**src/rtl/quadc_tx_pattern.sv**
```systemverilog
// Quad 8-bit lane generator: buffered host stream, ramp, constant or mode-3 pattern.
// Define QUADC_TX_PRBS_EN to build per-lane PRBS-7 for mode 3 (zeros otherwise).
module quadc_tx_pattern #(
    parameter int SYNC_PERIOD = 1024,
    parameter int FIFO_DEPTH  = 16,
    parameter int PREFILL     = 4
) (
    input  logic        user_clk,
    input  logic        reset,
    input  logic        enable,
    input  logic [1:0]  mode,
    input  logic [7:0]  const_val,
    input  logic [31:0] s_data,
    input  logic        s_valid,
    output logic        s_ready,
    output logic [7:0]  adc0_data,
    output logic [7:0]  adc1_data,
    output logic [7:0]  adc2_data,
    output logic [7:0]  adc3_data,
    output logic        valid,
    output logic        sync,
    output logic [15:0] underflow_cnt
);
    localparam int AW = $clog2(FIFO_DEPTH);
    localparam int CW = AW + 1;
    localparam int SW = $clog2(SYNC_PERIOD);

    typedef enum logic [1:0] {IDLE = 2'd0, ARM = 2'd1, RUN = 2'd2} state_t;

    state_t        state_q, state_d;
    logic [1:0]    mode_q;
    logic [31:0]   mem [FIFO_DEPTH];
    logic [AW-1:0] wr_q, rd_q;
    logic [CW-1:0] cnt_q;
    logic [31:0]   lanes_q, lanes_d;
    logic          valid_q, valid_d;
    logic          sync_q, sync_d;
    logic [7:0]    base_q, base_d;
    logic [SW-1:0] scnt_q, scnt_d;
    logic [15:0]   uf_q, uf_d;
    logic          full, empty, push, pop, run_en, flush;

    assign full    = cnt_q == CW'(FIFO_DEPTH);
    assign empty   = cnt_q == '0;
    assign s_ready = (state_q != IDLE) && !full;
    assign push    = s_valid && s_ready;
    assign run_en  = (state_q == RUN) && enable;
    assign pop     = run_en && (mode_q == 2'd0) && !empty;
    assign flush   = state_d == IDLE;

`ifdef QUADC_TX_PRBS_EN
    logic [6:0] lfsr_q [4];
    logic [6:0] lfsr_d [4];
    logic [6:0] pnext  [4];
    logic [7:0] pbyte  [4];

    // x^7+x^6+1, eight steps per cycle, first generated bit in the LSB
    function automatic logic [14:0] prbs8(input logic [6:0] s_in);
        logic [6:0] s;
        logic [7:0] b;
        s = s_in;
        b = '0;
        for (int i = 0; i < 8; i++) begin
            b[i] = s[6] ^ s[5];
            s    = {s[5:0], b[i]};
        end
        return {s, b};
    endfunction

    always_comb begin
        for (int k = 0; k < 4; k++) begin
            {pnext[k], pbyte[k]} = prbs8(lfsr_q[k]);
        end
    end

    always_ff @(posedge user_clk or posedge reset) begin
        if (reset) begin
            for (int k = 0; k < 4; k++) lfsr_q[k] <= 7'(k + 1);
        end else begin
            for (int k = 0; k < 4; k++) lfsr_q[k] <= lfsr_d[k];
        end
    end
`endif

    always_ff @(posedge user_clk or posedge reset) begin
        if (reset) begin
            state_q <= IDLE;
            mode_q  <= 2'd0;
        end else begin
            state_q <= state_d;
            if (state_q == IDLE && enable) mode_q <= mode;
        end
    end

    always_comb begin
        state_d = state_q;
        case (state_q)
            IDLE: if (enable) state_d = ARM;
            ARM: begin
                if (!enable) state_d = IDLE;
                else if (mode_q != 2'd0 || cnt_q >= CW'(PREFILL)) state_d = RUN;
            end
            RUN:     if (!enable) state_d = IDLE;
            default: state_d = IDLE;
        endcase
    end

    always_comb begin
        lanes_d = '0;
        valid_d = 1'b0;
        sync_d  = 1'b0;
        base_d  = base_q;
        scnt_d  = scnt_q;
        uf_d    = uf_q;
`ifdef QUADC_TX_PRBS_EN
        for (int k = 0; k < 4; k++) lfsr_d[k] = lfsr_q[k];
`endif
        if (state_q == ARM) begin
            base_d = '0;
            scnt_d = '0;
`ifdef QUADC_TX_PRBS_EN
            for (int k = 0; k < 4; k++) lfsr_d[k] = 7'(k + 1);
`endif
        end
        if (run_en) begin
            sync_d  = scnt_q == '0;
            scnt_d  = (scnt_q == SW'(SYNC_PERIOD - 1)) ? '0 : scnt_q + 1'b1;
            valid_d = 1'b1;
            case (mode_q)
                2'd0: begin
                    if (!empty) begin
                        lanes_d = mem[rd_q];
                    end else begin
                        lanes_d = {4{8'h80}};
                        valid_d = 1'b0;
                        if (uf_q != 16'hFFFF) uf_d = uf_q + 1'b1;
                    end
                end
                2'd1: begin
                    lanes_d = {base_q + 8'd3, base_q + 8'd2,
                               base_q + 8'd1, base_q};
                    base_d  = base_q + 8'd4;
                end
                2'd2: lanes_d = {4{const_val}};
                default: begin
`ifdef QUADC_TX_PRBS_EN
                    lanes_d = {pbyte[3], pbyte[2], pbyte[1], pbyte[0]};
                    for (int k = 0; k < 4; k++) lfsr_d[k] = pnext[k];
`else
                    lanes_d = '0;
`endif
                end
            endcase
        end
    end

    always_ff @(posedge user_clk or posedge reset) begin
        if (reset) begin
            lanes_q <= '0;
            valid_q <= 1'b0;
            sync_q  <= 1'b0;
            base_q  <= '0;
            scnt_q  <= '0;
            uf_q    <= '0;
            wr_q    <= '0;
            rd_q    <= '0;
            cnt_q   <= '0;
        end else begin
            lanes_q <= lanes_d;
            valid_q <= valid_d;
            sync_q  <= sync_d;
            base_q  <= base_d;
            scnt_q  <= scnt_d;
            uf_q    <= uf_d;
            if (flush) begin
                wr_q  <= '0;
                rd_q  <= '0;
                cnt_q <= '0;
            end else begin
                if (push) wr_q <= wr_q + 1'b1;
                if (pop) rd_q <= rd_q + 1'b1;
                if (push && !pop) cnt_q <= cnt_q + 1'b1;
                else if (pop && !push) cnt_q <= cnt_q - 1'b1;
            end
        end
    end

    always_ff @(posedge user_clk) begin
        if (push) mem[wr_q] <= s_data;
    end

    assign adc0_data     = lanes_q[7:0];
    assign adc1_data     = lanes_q[15:8];
    assign adc2_data     = lanes_q[23:16];
    assign adc3_data     = lanes_q[31:24];
    assign valid         = valid_q;
    assign sync          = sync_q;
    assign underflow_cnt = uf_q;
endmodule
```
**config.mk**
```make
export PLATFORM = asap7
export DESIGN_NAME = quadc_tx_pattern
export DESIGN_NICKNAME = d
export VERILOG_FILES = /design/src/rtl/quadc_tx_pattern.sv
export SDC_FILE = /design/constraint.sdc
export NUM_CORES = 1
export LEC_CHECK = 0
export BUFFER_PORTS_ARGS = -buffer_cell BUFx2_ASAP7_75t_R
export CORE_ASPECT_RATIO = 0.6
export CORE_MARGIN = 1.5
export CORE_UTILIZATION = 30
export CORNER = BC
export CTS_BUF_LIST = BUFx2_ASAP7_75t_R BUFx4_ASAP7_75t_R BUFx8_ASAP7_75t_R
export CTS_CLUSTER_DIAMETER = 5
export CTS_CLUSTER_SIZE = 8
export DETAILED_ROUTE_END_ITERATION = 8
export HOLD_SLACK_MARGIN = 10.0
export PLACE_DENSITY = 0.53
export SLEW_MARGIN = 20
export SYNTH_ARGS = -nofsm -noshare
export SYNTH_HDL_FRONTEND = slang
export SYNTH_SLANG_ARGS = --single-unit
```
**constraint.sdc**
```tcl
# times in ps, capacitances in fF
create_clock -name user_clk -period 610 [get_ports user_clk]
set_clock_uncertainty 20 [all_clocks]
set_input_delay 91.5 -clock user_clk [delete_from_list [all_inputs] [get_ports user_clk]]
set_output_delay 91.5 -clock user_clk [all_outputs]
set_load 0.5 [all_outputs]
```
**asap7_excerpts/config.mk**
```make
# Some lines of asap7/config.mk
# A value set with ?= is a default, which the design's own settings replace.
export DONT_USE_CELLS          = *x1p*_ASAP7* *xp*_ASAP7*
export DONT_USE_CELLS          += SDF* ICG*
export IO_PLACER_H             ?= M4
export IO_PLACER_V             ?= M5
export MIN_ROUTING_LAYER       ?= M2
export MIN_CLK_ROUTING_LAYER   ?= M4
export MAX_ROUTING_LAYER       ?= M7
```
**asap7_excerpts/tech.lef**
```lef
# Some lines of asap7/lef/asap7_tech_1x_201209.lef
LAYER M2
  TYPE ROUTING ;
  DIRECTION HORIZONTAL ;
  WIDTH 0.018 ;
  PITCH 0.045 0.036 ;
END M2
LAYER M3
  TYPE ROUTING ;
  DIRECTION VERTICAL ;
  PITCH 0.036 ;
  WIDTH 0.018 ;
END M3
LAYER M4
  TYPE ROUTING ;
  DIRECTION HORIZONTAL ;
  PITCH 0.048 ;
  WIDTH 0.024 ;
END M4
LAYER M5
  TYPE ROUTING ;
  DIRECTION VERTICAL ;
  PITCH 0.048 ;
  WIDTH 0.024 ;
END M5
LAYER M6
  TYPE ROUTING ;
  DIRECTION HORIZONTAL ;
  PITCH 0.064 ;
  WIDTH 0.032 ;
END M6
LAYER M7
  TYPE ROUTING ;
  DIRECTION VERTICAL ;
  PITCH 0.064 ;
  WIDTH 0.032 ;
  TYPE ROUTING ;
  DIRECTION VERTICAL ;
END M7
# Some lines of asap7/lef/asap7sc7p5t_28_R_1x_220121a.lef
SITE asap7sc7p5t
  CLASS CORE ;
  SIZE 0.054 BY 0.270 ;
END asap7sc7p5t
```
**asap7_excerpts/setRC.tcl**
```tcl
# Some lines of asap7/setRC.tcl
# Resistance in kohm and capacitance in fF, per um of wire. Final timing uses extracted values instead.
set_layer_rc -layer M2 -resistance 4.62311E-02 -capacitance 1.84542E-01
set_layer_rc -layer M3 -resistance 3.63251E-02 -capacitance 1.53955E-01
set_layer_rc -layer M4 -resistance 2.03083E-02 -capacitance 1.89434E-01
set_layer_rc -layer M5 -resistance 1.93005E-02 -capacitance 1.71593E-01
set_layer_rc -layer M6 -resistance 1.18619E-02 -capacitance 1.76146E-01
set_layer_rc -layer M7 -resistance 1.25311E-02 -capacitance 1.47030E-01
set_wire_rc -signal -resistance 3.23151E-02 -capacitance 1.73323E-01
set_wire_rc -clock -resistance 5.13971E-02 -capacitance 1.44549E-01
```
**asap7_excerpts/cells.lib**
```liberty
/* An excerpt, not the whole library; the values are those that the flow read. Cells: for some kinds
   of gate, the type with the most instances after synthesis of run 1. Some cells of the worst setup
   path after layout of run 1 are included. Delay tables are given for some arcs of that path, cut
   to the rows and columns near its slews and loads. Of an arc's conditions, only those that set its
   delay on the path are kept. Units and nominal conditions, the same in each file, are given once.
   Everything else is left out. */
/* asap7/lib/NLDM/asap7sc7p5t_AO_RVT_FF_nldm_211120.lib.gz */
library (asap7sc7p5t_AO_RVT_FF_nldm_211120) {
  delay_model : table_lookup;
  capacitive_load_unit (1,ff);
  leakage_power_unit : "1pW";
  time_unit : "1ps";
  voltage_unit : "1V";
  nom_temperature : 0;
  nom_voltage : 0.77;
  operating_conditions (PVT_0P77V_0C) {
    process : 1;
    temperature : 0;
    voltage : 0.77;
  }
  lu_table_template (delay_template_7x7_x1) {
    variable_1 : input_net_transition;
    variable_2 : total_output_net_capacitance;
  }
  cell (AO21x1_ASAP7_75t_R) {
    area : 0.08748;
    leakage_power () {
      value : 82.0151;
    }
    pin (Y) {
      direction : output;
      function : "(A1 * A2) + (B)";
      timing () {
        related_pin : "B";
        timing_sense : positive_unate;
        timing_type : combinational;
        when : "(!A1 * A2)";
        cell_rise (delay_template_7x7_x1) {
          index_1 ("20, 40");
          index_2 ("0.72, 1.44");
          values ( \
            "13.9533, 16.1035", \
            "16.7949, 18.9545" \
          );
        }
      }
    }
    pin (A1) {
      direction : input;
      capacitance : 0.620008;
    }
    pin (A2) {
      direction : input;
      capacitance : 0.634173;
    }
    pin (B) {
      direction : input;
      capacitance : 0.634463;
    }
  }
  cell (AOI211x1_ASAP7_75t_R) {
    area : 0.17496;
    pin (Y) {
      direction : output;
      function : "(!A1 * !B * !C) + (!A2 * !B * !C)";
      timing () {
        related_pin : "A2";
        timing_sense : negative_unate;
        timing_type : combinational;
        cell_fall (delay_template_7x7_x1) {
          index_1 ("20, 40");
          index_2 ("11.52, 23.04, 46.08");
          values ( \
            "59.4617, 105.434, 197.262", \
            "65.7453, 111.368, 203.131" \
          );
        }
      }
    }
    pin (A1) {
      direction : input;
      capacitance : 0.91577;
    }
    pin (A2) {
      direction : input;
      capacitance : 0.997;
    }
    pin (B) {
      direction : input;
      capacitance : 0.975073;
    }
    pin (C) {
      direction : input;
      capacitance : 1.05968;
    }
  }
}
/* asap7/lib/NLDM/asap7sc7p5t_INVBUF_RVT_FF_nldm_220122.lib.gz */
library (asap7sc7p5t_INVBUF_RVT_FF_nldm_211120) {
  lu_table_template (delay_template_7x7_x1) {
    variable_1 : input_net_transition;
    variable_2 : total_output_net_capacitance;
  }
  cell (BUFx6f_ASAP7_75t_R) {
    area : 0.1458;
    pin (Y) {
      direction : output;
      function : "A";
      timing () {
        related_pin : "A";
        timing_sense : positive_unate;
        timing_type : combinational;
        cell_fall (delay_template_7x7_x1) {
          index_1 ("40, 80");
          index_2 ("46.08, 92.16");
          values ( \
            "39.6808, 57.9089", \
            "46.4456, 64.7215" \
          );
        }
      }
    }
    pin (A) {
      direction : input;
      capacitance : 1.33316;
    }
  }
}
/* asap7/lib/NLDM/asap7sc7p5t_SIMPLE_RVT_FF_nldm_211120.lib.gz */
library (asap7sc7p5t_SIMPLE_RVT_FF_nldm_250407) {
  lu_table_template (delay_template_7x7) {
    variable_1 : input_net_transition;
    variable_2 : total_output_net_capacitance;
  }
  cell (AND4x2_ASAP7_75t_R) {
    area : 0.11664;
    pin (Y) {
      direction : output;
      function : "(A * B * C * D)";
      timing () {
        related_pin : "C";
        timing_sense : positive_unate;
        timing_type : combinational;
        cell_rise (delay_template_7x7) {
          index_1 ("40, 80, 160");
          index_2 ("2.88, 5.76");
          values ( \
            "34.1187, 39.4937", \
            "38.3055, 43.7249", \
            "44.787, 50.3954" \
          );
        }
      }
    }
    pin (A) {
      direction : input;
      capacitance : 0.656848;
    }
    pin (B) {
      direction : input;
      capacitance : 0.613642;
    }
    pin (C) {
      direction : input;
      capacitance : 0.611367;
    }
    pin (D) {
      direction : input;
      capacitance : 0.629098;
    }
  }
  cell (NAND2x1_ASAP7_75t_R) {
    area : 0.08748;
    cell_leakage_power : 73.0228;
    leakage_power () {
      value : 73.0228;
    }
    pin (Y) {
      direction : output;
      function : "(!A) + (!B)";
    }
    pin (A) {
      direction : input;
      capacitance : 1.07898;
    }
    pin (B) {
      direction : input;
      capacitance : 1.08055;
    }
  }
  cell (NOR2x1_ASAP7_75t_R) {
    area : 0.08748;
    pin (Y) {
      direction : output;
      function : "(!A * !B)";
      timing () {
        related_pin : "B";
        timing_sense : negative_unate;
        timing_type : combinational;
        cell_rise (delay_template_7x7) {
          index_1 ("160, 320");
          index_2 ("0.72, 1.44");
          values ( \
            "18.7822, 24.9336", \
            "24.3169, 32.3296" \
          );
        }
      }
    }
    pin (A) {
      direction : input;
      capacitance : 1.08944;
    }
    pin (B) {
      direction : input;
      capacitance : 1.10419;
    }
  }
}
/* asap7/lib/NLDM/asap7sc7p5t_SEQ_RVT_FF_nldm_220123.lib */
library (asap7sc7p5t_SEQ_RVT_FF_nldm_220123) {
  lu_table_template (delay_template_7x7) {
    variable_1 : input_net_transition;
    variable_2 : total_output_net_capacitance;
  }
  cell (DFFASRHQNx1_ASAP7_75t_R) {
    area : 0.37908;
    pin (QN) {
      direction : output;
      function : "IQN";
      timing () {
        related_pin : "CLK";
        timing_sense : non_unate;
        timing_type : rising_edge;
        cell_rise (delay_template_7x7) {
          index_1 ("10, 20");
          index_2 ("5.76, 11.52, 23.04");
          values ( \
            "57.5094, 74.0094, 104.727", \
            "60.2201, 76.7139, 107.432" \
          );
        }
      }
    }
    pin (CLK) {
      direction : input;
      capacitance : 0.503152;
    }
    pin (D) {
      direction : input;
      capacitance : 0.623429;
    }
    pin (RESETN) {
      direction : input;
      capacitance : 0.802909;
    }
    pin (SETN) {
      direction : input;
      capacitance : 1.16446;
    }
    ff (IQN,IQNN) {
      clear : "!SETN";
      clocked_on : "CLK";
      next_state : "!D";
      preset : "!RESETN";
    }
  }
  cell (DFFHQNx1_ASAP7_75t_R) {
    area : 0.2916;
    leakage_power () {
      value : 150.698;
    }
    pin (QN) {
      direction : output;
      function : "IQN";
    }
    pin (CLK) {
      direction : input;
      capacitance : 0.52201;
    }
    pin (D) {
      direction : input;
      capacitance : 0.62135;
    }
    ff (IQN,IQNN) {
      clocked_on : "CLK";
      next_state : "!D";
    }
  }
}
```
# == Yosys cells after proc, flatten, opt, wreduce, memory -nomap -nowiden ==
# Memories as Yosys holds them, arrays and structs flattened.
# Cells that the tools add are included.
# totals
ram_bits,512
register_bits,85
n_memories,1
out_inout_bits,51
wordCells,82
input_bits,46
# memory_table
memory,words,width,read_ports,rd_clocked_by_memory_dff,wr,line,source
mem,16,32,1,0,1,32,logic [31:0] mem [FIFO_DEPTH];
# op_classes
reduce_logical,25
muxes,27
n_eq_ne,7
n_addsub,10
order_cmp,1
# ops
operator,n
case mux 32 bit (3 select lines),1
2-to-1 mux 32 bit,2
2-to-1 mux 10 bit,3
2-to-1 mux 8 bit,3
"adder 16 x 1 -> 16 bit, second input constant",1
"adder 8 x 2 -> 8 bit, second input constant",2
2-to-1 mux 4 bit,4
"!= test 16 bit, second input constant",1
2-to-1 mux 5 bit,3
"adder 10 x 1 -> 10 bit, second input constant",1
"equality test 10 bit, second input constant",1
logical NOT 10 bit,1
nonzero test 2 bit,5
"adder 4 x 1 -> 4 bit, second input constant",2
"adder 8 x 1 -> 8 bit, second input constant",1
"adder 8 x 3 -> 8 bit, second input constant",1
logical AND 1 bit,8
2-to-1 mux 2 bit,4
logical NOT 2 bit,3
2-to-1 mux 1 bit,6
case mux 2 bit (3 select lines),1
"adder 5 x 1 -> 5 bit, second input constant",1
"equality test 5 bit, second input constant",1
">= comparator 5 x 3 -> 1 bit, second input constant",1
other kinds (8),13

# == Depth between registers and ports, before layout ==
# Gate-level depths: netlist of run 1.
# logic_depth
ltp_word,9
mapped_depth,11
mapped_depth_nobuf,9

# == Least setup slack after synthesis of run 1 ==
# Ideal clock, no wire load.
# synth_timing
kind,reg-to-reg
start,register cnt_q[2]
end,register cnt_q[3]
required_time_ps,575.3
stages_incl_launch_ff,12
n_path_buf,2
setup_time_ps,14.7
arrival_time_ps,309.0
period_less_slack_ps,343.8
setup_slack_ps,266.2
path_cell_list,DFFASRHQNx1 > BUFx6f > AND4x2 > AOI211x1 > BUFx4f > AND2x2 > INVx1 > FAx1 > FAx1 > OR3x1 > AND4x1 > AO21x1
# synth_via
elab_chain_cells,7
word_cells_on_any_way,23
classes_between,2 x add/sub; 1 x order compare; 1 x eq/ne; 6 x mux; 13 x reduce/logical
# synth_lines
item,line,source
"start, declared",34,logic [CW-1:0] cnt_q;
"start signal, assigned",182,if (push && !pop) cnt_q <= cnt_q + 1'b1;
"start signal, assigned",183,else if (pop && !push) cnt_q <= cnt_q - 1'b1;
">= comparator 5 x 3 -> 1 bit, or another cell as far along",101,else if (mode_q != 2'd0 || cnt_q >= CW'(PREFILL)) state_d = RUN;
"logical OR 1 bit, or another cell as far along",101,
"2-to-1 mux 2 bit, or another cell as far along",101,
"2-to-1 mux 2 bit, or another cell as far along",100,if (!enable) state_d = IDLE;
"case mux 2 bit (3 select lines), or another cell as far along",97,case (state_q)
"logical NOT 2 bit, or another cell as far along",49,assign flush = state_d == IDLE;
nonzero test 3 bit (no line) or 2-to-1 mux 5 bit (tied branches),--,
# Parallel ways exist; a longest one is shown, timed or not. The select of a mux whose other input is x is not followed.
# A chain may end at the register's enable or synchronous reset.

# == Worst setup path in the final report of run 1 ==
# layout_timing
start,register cnt_q[2]
end,memory mem[0][4]
# layout_via
elab_chain_cells,6
# layout_lines
item,line,source
equality test 5 bit,43,assign full = cnt_q == CW'(FIFO_DEPTH);
logical NOT 1 bit,45,assign s_ready = (state_q != IDLE) && !full;
logical AND 1 bit,45,
logical AND 1 bit,46,assign push = s_valid && s_ready;
2-to-1 mux 1 bit,189,if (push) mem[wr_q] <= s_data;
2-to-1 mux 1 bit (not written as such),189,
"end, declared",32,
# No other way between the ends.

# == Use of the excerpt's cells after synthesis of run 1 ==
# synth_cell_usage
lib_cell,n,total_area_um2
DFFHQNx1,512,149.299
NAND2x1,482,42.165
AO21x1,376,32.892
NOR2x1,230,20.120
DFFASRHQNx1,85,32.222
AOI211x1,4,0.700
BUFx6f,1,0.146
AND4x2,1,0.117
other types (31),1506,132.970
total,3197,410.631

# == Worst setup path after layout of run 1, arc by arc ==
# Extracted parasitics: loads include the wires, and delays are computed at the effective capacitance, not at the whole load.
# layout_path_start
kind,reg-to-reg
launch_clk_at_ps,74.8
# layout_path_arcs
lib_cell,pins,edges,wire_delay_in_ps,input_transition_ps,fanout,load_cap_fF,arc_delay_ps
DFFASRHQNx1,CLK->QN,rise->rise,0.0,11.7,7,8.34,64.8
AND4x2,C->Y,rise->rise,1.4,60.8,5,5.19,40.4
AOI211x1,A2->Y,rise->fall,0.6,24.9,12,19.02,87.7
BUFx3,A->Y,fall->fall,5.1,189.3,3,3.64,42.1
AND2x2,B->Y,fall->fall,0.1,14.6,13,14.43,31.8
BUFx6f,A->Y,fall->fall,3.8,44.7,52,64.29,25.6
NOR2x1,B->Y,fall->rise,77.1,242.5,1,0.76,22.0
AO21x1,B->Y,rise->rise,0.1,35.1,1,0.74,16.2
# layout_path_end
arrival_time_ps,493.6
required_time_ps,652.7
setup_slack_ps,159.1

==> run summary, run 1 <==
Final instance area = 435.8 um^2
Kind of end point of the critical path = flip-flop
Filler Cells Inserted = 6226
GR Util M4 = 3.263%
Maximum VDD drop = 2946 uV
Layer with the highest usage = M2
Wire length on M4 = 1.268 mm
DR iter-0 viols = 824
Yosys reg bits = 597
Instance count of the mapped netlist = 3197
Data required time of the worst path = 653 ps
Hold WC Path Type = flip-flop to flip-flop
Area used by multi-input combinational logic = 195.9 um^2
Tightest Pin Transition = 249.7 ps
Setup repair after global routing missed its margin = no
Floorplan row count = 105
Worst stage delay on the critical path = 88 ps
First-pass GRT wire length = 16.19 mm
Reg2reg path depth = 7
Switching fraction of total power = 27.24%
Syn_area_per_cell = 0.1284 um^2
Max-capacitance violation count = 0
Number of buffers added by the clock tree synthesis step = 90
GRT Overall Usage = 8.320%
Post-detailed-placement half-perimeter wirelength = 7.134 mm
Number of unique standard cell types used by synthesis = 39
Post-Place Cell Area = 414.7 um^2
Detailed Route WL = 11.52 mm
Vias in the first global route = 24280
M2 WL = 5.383 mm
Layout cell share with drive strength beyond 1 = 27.21%
Total power density per cell area = 8821 nW/um^2
Hold worst-path end = scnt_q[9]
Maximum clock rate = 2218 MHz
Worst EP arrival = 494 ps
Global routing usage on M3 = 13.58%
Root buffer selected by CTS = BUFx8_ASAP7_75t_R
Area taken by flip-flops and latches = 181.5 um^2
Category of the critical setup timing path = flip-flop to flip-flop
Proportion of power drawn by combinational gates = 18.9%
IO Port Bufs = 96
Ys Warns = 1
Critical path launch point type = flip-flop
Sum of negative setup slack = 0 ps
Routed length on M3 = 4.562 mm
Area inside the core boundary = 1353 um^2
Mapped Area = 410.6 um^2
Family with the most delay on the worst path = compound AO/OA/AOI/OAI gates
Combined buffer and inverter count along the critical path = 2
Count of final setup violators = 0
DR vias = 29360
Reg2reg setup slack = 159 ps
Clk sink count = 597
Place WS = 190.8 ps
Number of endpoints with negative hold slack in the final report = 0
Post-DRT Antenna Nets = 0
Clock transition at the registers of the reported paths = 12 ps
Signed area change from the synthesized netlist to the final layout = 6.128%
Drt first pass iters = 4
WHS Path Cells = 1
Chip Height = 31.66 um
Status = completed
Clock Path Buffers = 3
Relative slew slack = 21.98%
FF-to-FF Start = cnt_q[2]
Post CTS Setup Buffer Count = 0
Leak = 294.5 nW
Pins Over Slew Limit = 0
Worst r2r dst = mem[0][4]
Top-level port count = 97
DIE AREA = 1607 um^2
Drt via density = 8.257
Clock power share = 35.3%
GR M2 Demand/Resource = 22.53%
List of cells traversed by the critical path = AND4x2 > AOI211x1 > BUFx3 > AND2x2 > BUFx6f > NOR2x1 > AO21x1
Final net count = 3302
Count of inserted antenna diode cells = 0
Sequential-to-total area share from yosys stat = 44.21%
Setup WS post-layout = 159.1 ps
Min Clock Period, post-route = 450.9 ps
Final RePlAce weighted congestion = 0.5686
Residual DRC = 0
Internal Pwr Total = 2.797 mW
Routed wire per std cell = 3.238 um
Fraction of power consumed by sequential logic = 45.9%
Psw = 1.047 mW
Horizontal die dimension = 50.76 um
Worst-path cell with the longest stage delay = AOI211x1_ASAP7_75t_R
Critical path fanouts, max = 52
CTS H-tree depth = 3
CTS tree = done
Clock latency of the later-clocked register in the worst-skew pair = 75 ps
Grt total ovfl = 0
Period utilisation layout = 73.92%
Pin count of the biggest net entering global routing = 121
Worst Hold Launch = scnt_q[9]
Starting density of the core = 30.34%
per-stage QoR:
stage	utilization, %	cells	hold slack [ps]	power, mW
2_1_floorplan	-	3281	18.31	2.401
3_3_place_gp	30.65	3419	20.88	2.524
3_5_place_dp	30.65	3419	20.01	2.523
4_1_cts	32.11	3552	14.00	3.853
5_1_grt	32.20	3556	17.53	3.950
6_report	32.20	3556	20.28	3.844
worst max-delay path by stage:
stage | start | end | cells past startpoint
detailed placement | cnt_q[2] | mem[6][2] | 6
global route | cnt_q[2] | mem[0][4] | 7
floorplan | cnt_q[2] | cnt_q[3] | 11
CTS | cnt_q[2] | mem[6][2] | 6
finish | cnt_q[2] | mem[0][4] | 7
global placement | cnt_q[2] | mem[6][1] | 6
logic make-up (layout without fill, tap and decap cells):
family	Yosys count	after routing	synth area share (%)
and+or+nand+nor	1037	1037	22.43
other	1	85	0.01065
buffers and inverters	583	595	8.248
AOI/OAI and AO/OA	947	947	23.84
DFF	597	597	44.21
xor gates and xnor gates	30	30	1.172
adders and majority gates	2	2	0.09942
layout by cell type, fill, tap and decap left out, types with 7 or more instances in the layout:
cell type and instances:
NOR2x1_ASAP7_75t_R 230, XNOR2x2_ASAP7_75t_R 29, AO22x1_ASAP7_75t_R 17, AO33x2_ASAP7_75t_R 7, AO21x1_ASAP7_75t_R 376, AOI21x1_ASAP7_75t_R 8
INVx1_ASAP7_75t_R 309, OAI21x1_ASAP7_75t_R 21, TIEHIx1_ASAP7_75t_R 85, AND2x2_ASAP7_75t_R 62, OR5x1_ASAP7_75t_R 7, AO221x1_ASAP7_75t_R 10
NAND2x1_ASAP7_75t_R 479, BUFx6f_ASAP7_75t_R 14, OA211x2_ASAP7_75t_R 215, OR3x1_ASAP7_75t_R 78, OR2x2_ASAP7_75t_R 14, BUFx3_ASAP7_75t_R 37
DFFHQNx1_ASAP7_75t_R 512, AND4x1_ASAP7_75t_R 7, OA21x2_ASAP7_75t_R 243, DFFASRHQNx1_ASAP7_75t_R 85, AND3x1_ASAP7_75t_R 123, OA33x2_ASAP7_75t_R 21
OR4x1_ASAP7_75t_R 17, AO32x1_ASAP7_75t_R 20, BUFx8_ASAP7_75t_R 98, BUFx2_ASAP7_75t_R 118
sequential cells by signal, summed over array words and instances, names as in the netlist:
signal and cells:
base_q 8, cnt_q 5, lanes_q 32, mem 512, mode_q 2, rd_q 4
scnt_q 10, state_q 2, sync 1, underflow_cnt 16, valid 1, wr_q 4
layer usage:
layer  up-vias  share of wire [%]
M7           -                  0
M3        1748                 40
M6           0                  0
M5           4                2.6
M2       16670                 47
M4         233                 11
M1       10710                  -
timing repair:
item | in CTS | in global routing
hold buffers | 2 | 0
endpoints found under the hold margin | 2 | 0
gates resized for setup | 0 | 0
power groups by stage:
stage	registers [mW]	logic, mW	clock network (mW)
finish	1.76	0.725	1.36
global route	1.77	0.760	1.42
CTS	1.76	0.722	1.37
detailed placement	1.81	0.717	0
global placement	1.81	0.717	0
floorplan	1.78	0.619	0
cell usage after synthesis, drive strengths merged:
cell | count | area share, %
DFFHQN | 512 | 36
NAND2 | 483 | 10
AO21 | 376 | 8.0
INV | 311 | 3.3
BUF | 272 | 4.9
OA21 | 243 | 6.0
NOR2 | 230 | 4.9
OA211 | 215 | 6.1
AND3 | 123 | 2.6
DFFASRHQN | 85 | 7.8
OR3 | 80 | 1.7
AND2 | 62 | 1.3
XNOR2 | 29 | 1.1
OA33 | 21 | 0.75
OAI21 | 21 | 0.60
AO32 | 20 | 0.57
AO22 | 17 | 0.54
OR4 | 17 | 0.42
OR2 | 14 | 0.30
AND4 | 10 | 0.25
AO221 | 10 | 0.36
AOI21 | 8 | 0.23
AO33 | 7 | 0.25
OR5 | 7 | 0.20
AND5 | 5 | 0.14
AOI211 | 4 | 0.17
NAND3 | 4 | 0.19
OA222 | 4 | 0.17
FA | 2 | 0.099
NOR3 | 2 | 0.078
OA31 | 1 | 0.053
TIEHI | 1 | 0.011
XOR2 | 1 | 0.039
final cells by class:
type                       count  area share [%]
inverter                     311           3.128
timing repair buffer         153           3.131
sequential                   597           41.65
clock inverter                12          0.2275
clock buffer                 119           4.292
tie                           85          0.8531
multi-input combinational   2016           44.95
tap                          263           1.760
Note: power is estimated with default switching activity, not from simulation.
==> inputs of run 2 (changes only) <==
- PLACE_DENSITY: 0.53 -> 0.54
- clock period: 610 -> 372 ps (I/O delays scaled with it)
==> run 2 against run 1 <==
Compared with the run above: count of clock-buffer cells in the layout decreased by 6; flip-flop and latch count did not move; sequential power increased by 64%; fmax increased by 40%; sequential share of layout area decreased by 1.2 points; combinational power rose by 70%; critical path type unchanged; critical endpoint is now cnt_q[3].
==> run summary, run 2 (synthesis gave the netlist of run 1 again) <==
Cell repeated most along the worst path = FAx1_ASAP7_75t_R
Category of the critical setup timing path = flip-flop to flip-flop
Clock latency of the later-clocked register in the worst-skew pair = 74 ps (about the same)
Sum of negative setup slack = 0 ps (unchanged)
Number of placed instances, taps included = 3447 (+0.82%)
Filler Cells Inserted = 6376 (+2.4%)
Routed wire per std cell = 3.085 um (-4.7%)
Signed area change from the synthesized netlist to the final layout = 9.171%
Status = completed
Post-CTS Resized = 0 (unchanged)
Number of buffers added by the clock tree synthesis step = 88 (-2.2%)
Worst Hold Slack = 18.87 ps (-1.404 ps)
Post-DRT Antenna Nets = 0 (unchanged)
First-pass GRT wire length = 16.16 mm (-0.22%)
Psw = 1.704 mW (+63%)
Top-level port count = 97 (unchanged)
Most common cell after layout, fill and taps aside = DFFHQNx1_ASAP7_75t_R
Internal Pwr Total = 4.565 mW (+63%)
Leak = 304.2 nW (+3.3%)
Max-capacitance violation count = 0 (unchanged)
Layout cell share with drive strength beyond 1 = 30.59% (+3.4 points)
Drt via density = 7.994 (-3.2%)
List of cells traversed by the critical path = AND5x1 > OR5x1 > AND2x2 > INVx1 > FAx1 > FAx1 > OR3x1 > AND4x1 > AO21x1
Place WS = 55.26 ps (-135.5 ps)
Root buffer selected by CTS = BUFx8_ASAP7_75t_R
Number of hold buffers added after cts = 149 (+147)
CTS tree = done
Grt total ovfl = 0 (unchanged)
CTS H-tree depth = 3 (unchanged)
Post CTS Setup Buffer Count = 0 (unchanged)
Total power density per cell area = 13980 nW/um^2 (+59%)
Critical path launch point type = flip-flop
DR iter-0 viols = 693 (-16%)
Min Clock Period, post-route = 321.8 ps (-129.1 ps)
Worst stage delay on the critical path = 64 ps (-24 ps)
Reg2reg setup slack = 50 ps (-109 ps)
Critical path fanouts, max = 7 (-87%)
Clk sink count = 597 (unchanged)
Number of endpoints with negative hold slack in the final report = 0 (unchanged)
Relative slew slack = 36.46% (+14 points)
Switching fraction of total power = 27.18% (-0.063 points)
Vias in the first global route = 24720 (+1.8%)
Final standard cell utilization of the core = 33.13% (+0.92 points)
Clock transition at the registers of the reported paths = 12 ps (about the same)
Top library cells by usage in the layout, fill and taps aside = DFFHQNx1_ASAP7_75t_R (512), NAND2x1_ASAP7_75t_R (479), AO21x1_ASAP7_75t_R (376)
Setup repair after global routing missed its margin = no
Hold WC Path Type = input pin to flip-flop
Drt first pass iters = 6 (+2)
Horizontal die dimension = 50.76 um (unchanged)
Residual DRC = 0 (unchanged)
IO Port Bufs = 96 (unchanged)
Starting density of the core = 30.34% (unchanged)
Chip Height = 31.66 um (unchanged)
Final RePlAce weighted congestion = 0.5626 (-1.1%)
Clock Path Buffers = 3 (unchanged)
Final cell count without fillers = 3718 (+4.6%)
Period utilisation layout = 86.50% (+13 points)
Worst EP arrival = 360 ps (-134 ps)
Pins Over Slew Limit = 0 (unchanged)
Detailed Route WL = 11.47 mm (-0.40%)
Final net count = 3471 (+5.1%)
Tightest Pin Transition = 203.3 ps (-46.31 ps)
DIE AREA = 1607 um^2 (unchanged)
Floorplan row count = 105 (unchanged)
Fraction of power consumed by sequential logic = 46.1% (+0.2 points)
Count of inserted antenna diode cells = 0 (unchanged)
Worst-path cell with the longest stage delay = DFFASRHQNx1_ASAP7_75t_R
Flip-flop count of the largest register after layout = 512 (unchanged)
Pin count of the biggest net entering global routing = 128 (+5.8%)
Kind of end point of the critical path = flip-flop
Maximum VDD drop = 3525 uV (+20%)
Maximum clock rate = 3108 MHz (+40%)
Data required time of the worst path = 410 ps (-243 ps)
DR vias = 29720 (+1.2%)
Register with the most flip-flops = mem
Clock power share = 34.3% (-1.0 points)
Count of final setup violators = 0 (unchanged)
GRT Overall Usage = 8.280% (-0.039 points)
Proportion of power drawn by combinational gates = 19.6% (+0.7 points)
Area inside the core boundary = 1353 um^2 (unchanged)
Post-detailed-placement half-perimeter wirelength = 7.241 mm (+1.5%)
Setup WS post-layout = 50.22 ps (-108.9 ps)
-- run 2: cell types whose count changed in the layout (fill, tap and decap cells not counted), sizes merged --
cell	previous run	this run
BUF	272	437
INV	323	320
-- run 2: layout make-up --
cell class	count	area, um^2	share of cell area (%)
well taps	263	7.669	1.711
repair buffers	324	27.22	6.072
multi-input cells	2016	195.9	43.70
clock inverters	9	0.6853	0.1529
inverters	311	13.63	3.041
clock buffers	113	17.93	4.000
flip-flops and latches	597	181.5	40.49
tie cells	85	3.718	0.8293
-- run 2: power by group through the flow --
stage	clock, mW	combinational (mW)	sequential, mW
after CTS	2.16	1.23	2.89
after floorplan	0	1.01	2.92
after global routing	2.25	1.29	2.90
after detailed placement	0	1.18	2.96
after global placement	0	1.18	2.96
final	2.15	1.23	2.89
-- run 2: layer usage --
metal | routed length [um] | up-vias | GRT usage, % | part of all wire (%)
M1 | - | 11040 | - | -
M2 | 5327 | 16720 | 22.49 | 46
M3 | 4473 | 1749 | 13.22 | 39
M4 | 1444 | 214 | 3.933 | 13
M5 | 224 | 0 | 1.309 | 2.0
M6 | 0 | 0 | 0 | 0
M7 | 0 | - | 0 | 0
-- run 2: critical path, delay by kind of cell, from the launching register on --
kind	cells	cell delay (ps)
flip-flops	1	64
buffers and inverters	1	10
adder cells (fa/ha/maj)	2	65
AO/OA/AOI/OAI	1	12
AND/OR/NAND/NOR	5	136
-- run 2: per-stage QoR --
step / total power, mW / cell area [um^2]
floorplan: 3.937 / 414.3
global placement: 4.137 / 418.8
detailed placement: 4.137 / 418.8
CTS: 6.285 / 448.3
global route: 6.448 / 448.3
finish: 6.269 / 448.3
-- run 2: worst paths after layout --
| check | end | depth (start not counted) | from |
|---|---|---|---|
| max in group asynchronous | wr_q[0] | 6 | reset |
| worst min register to register | scnt_q[9] | 1 | scnt_q[9] |
| worst max-delay path | cnt_q[3] | 9 | cnt_q[2] |
| worst max register to register | cnt_q[3] | 9 | cnt_q[2] |
| worst min-delay path | mem[9][7] | 5 | s_data[7] |
| min in group asynchronous | base_q[4] | 5 | reset |
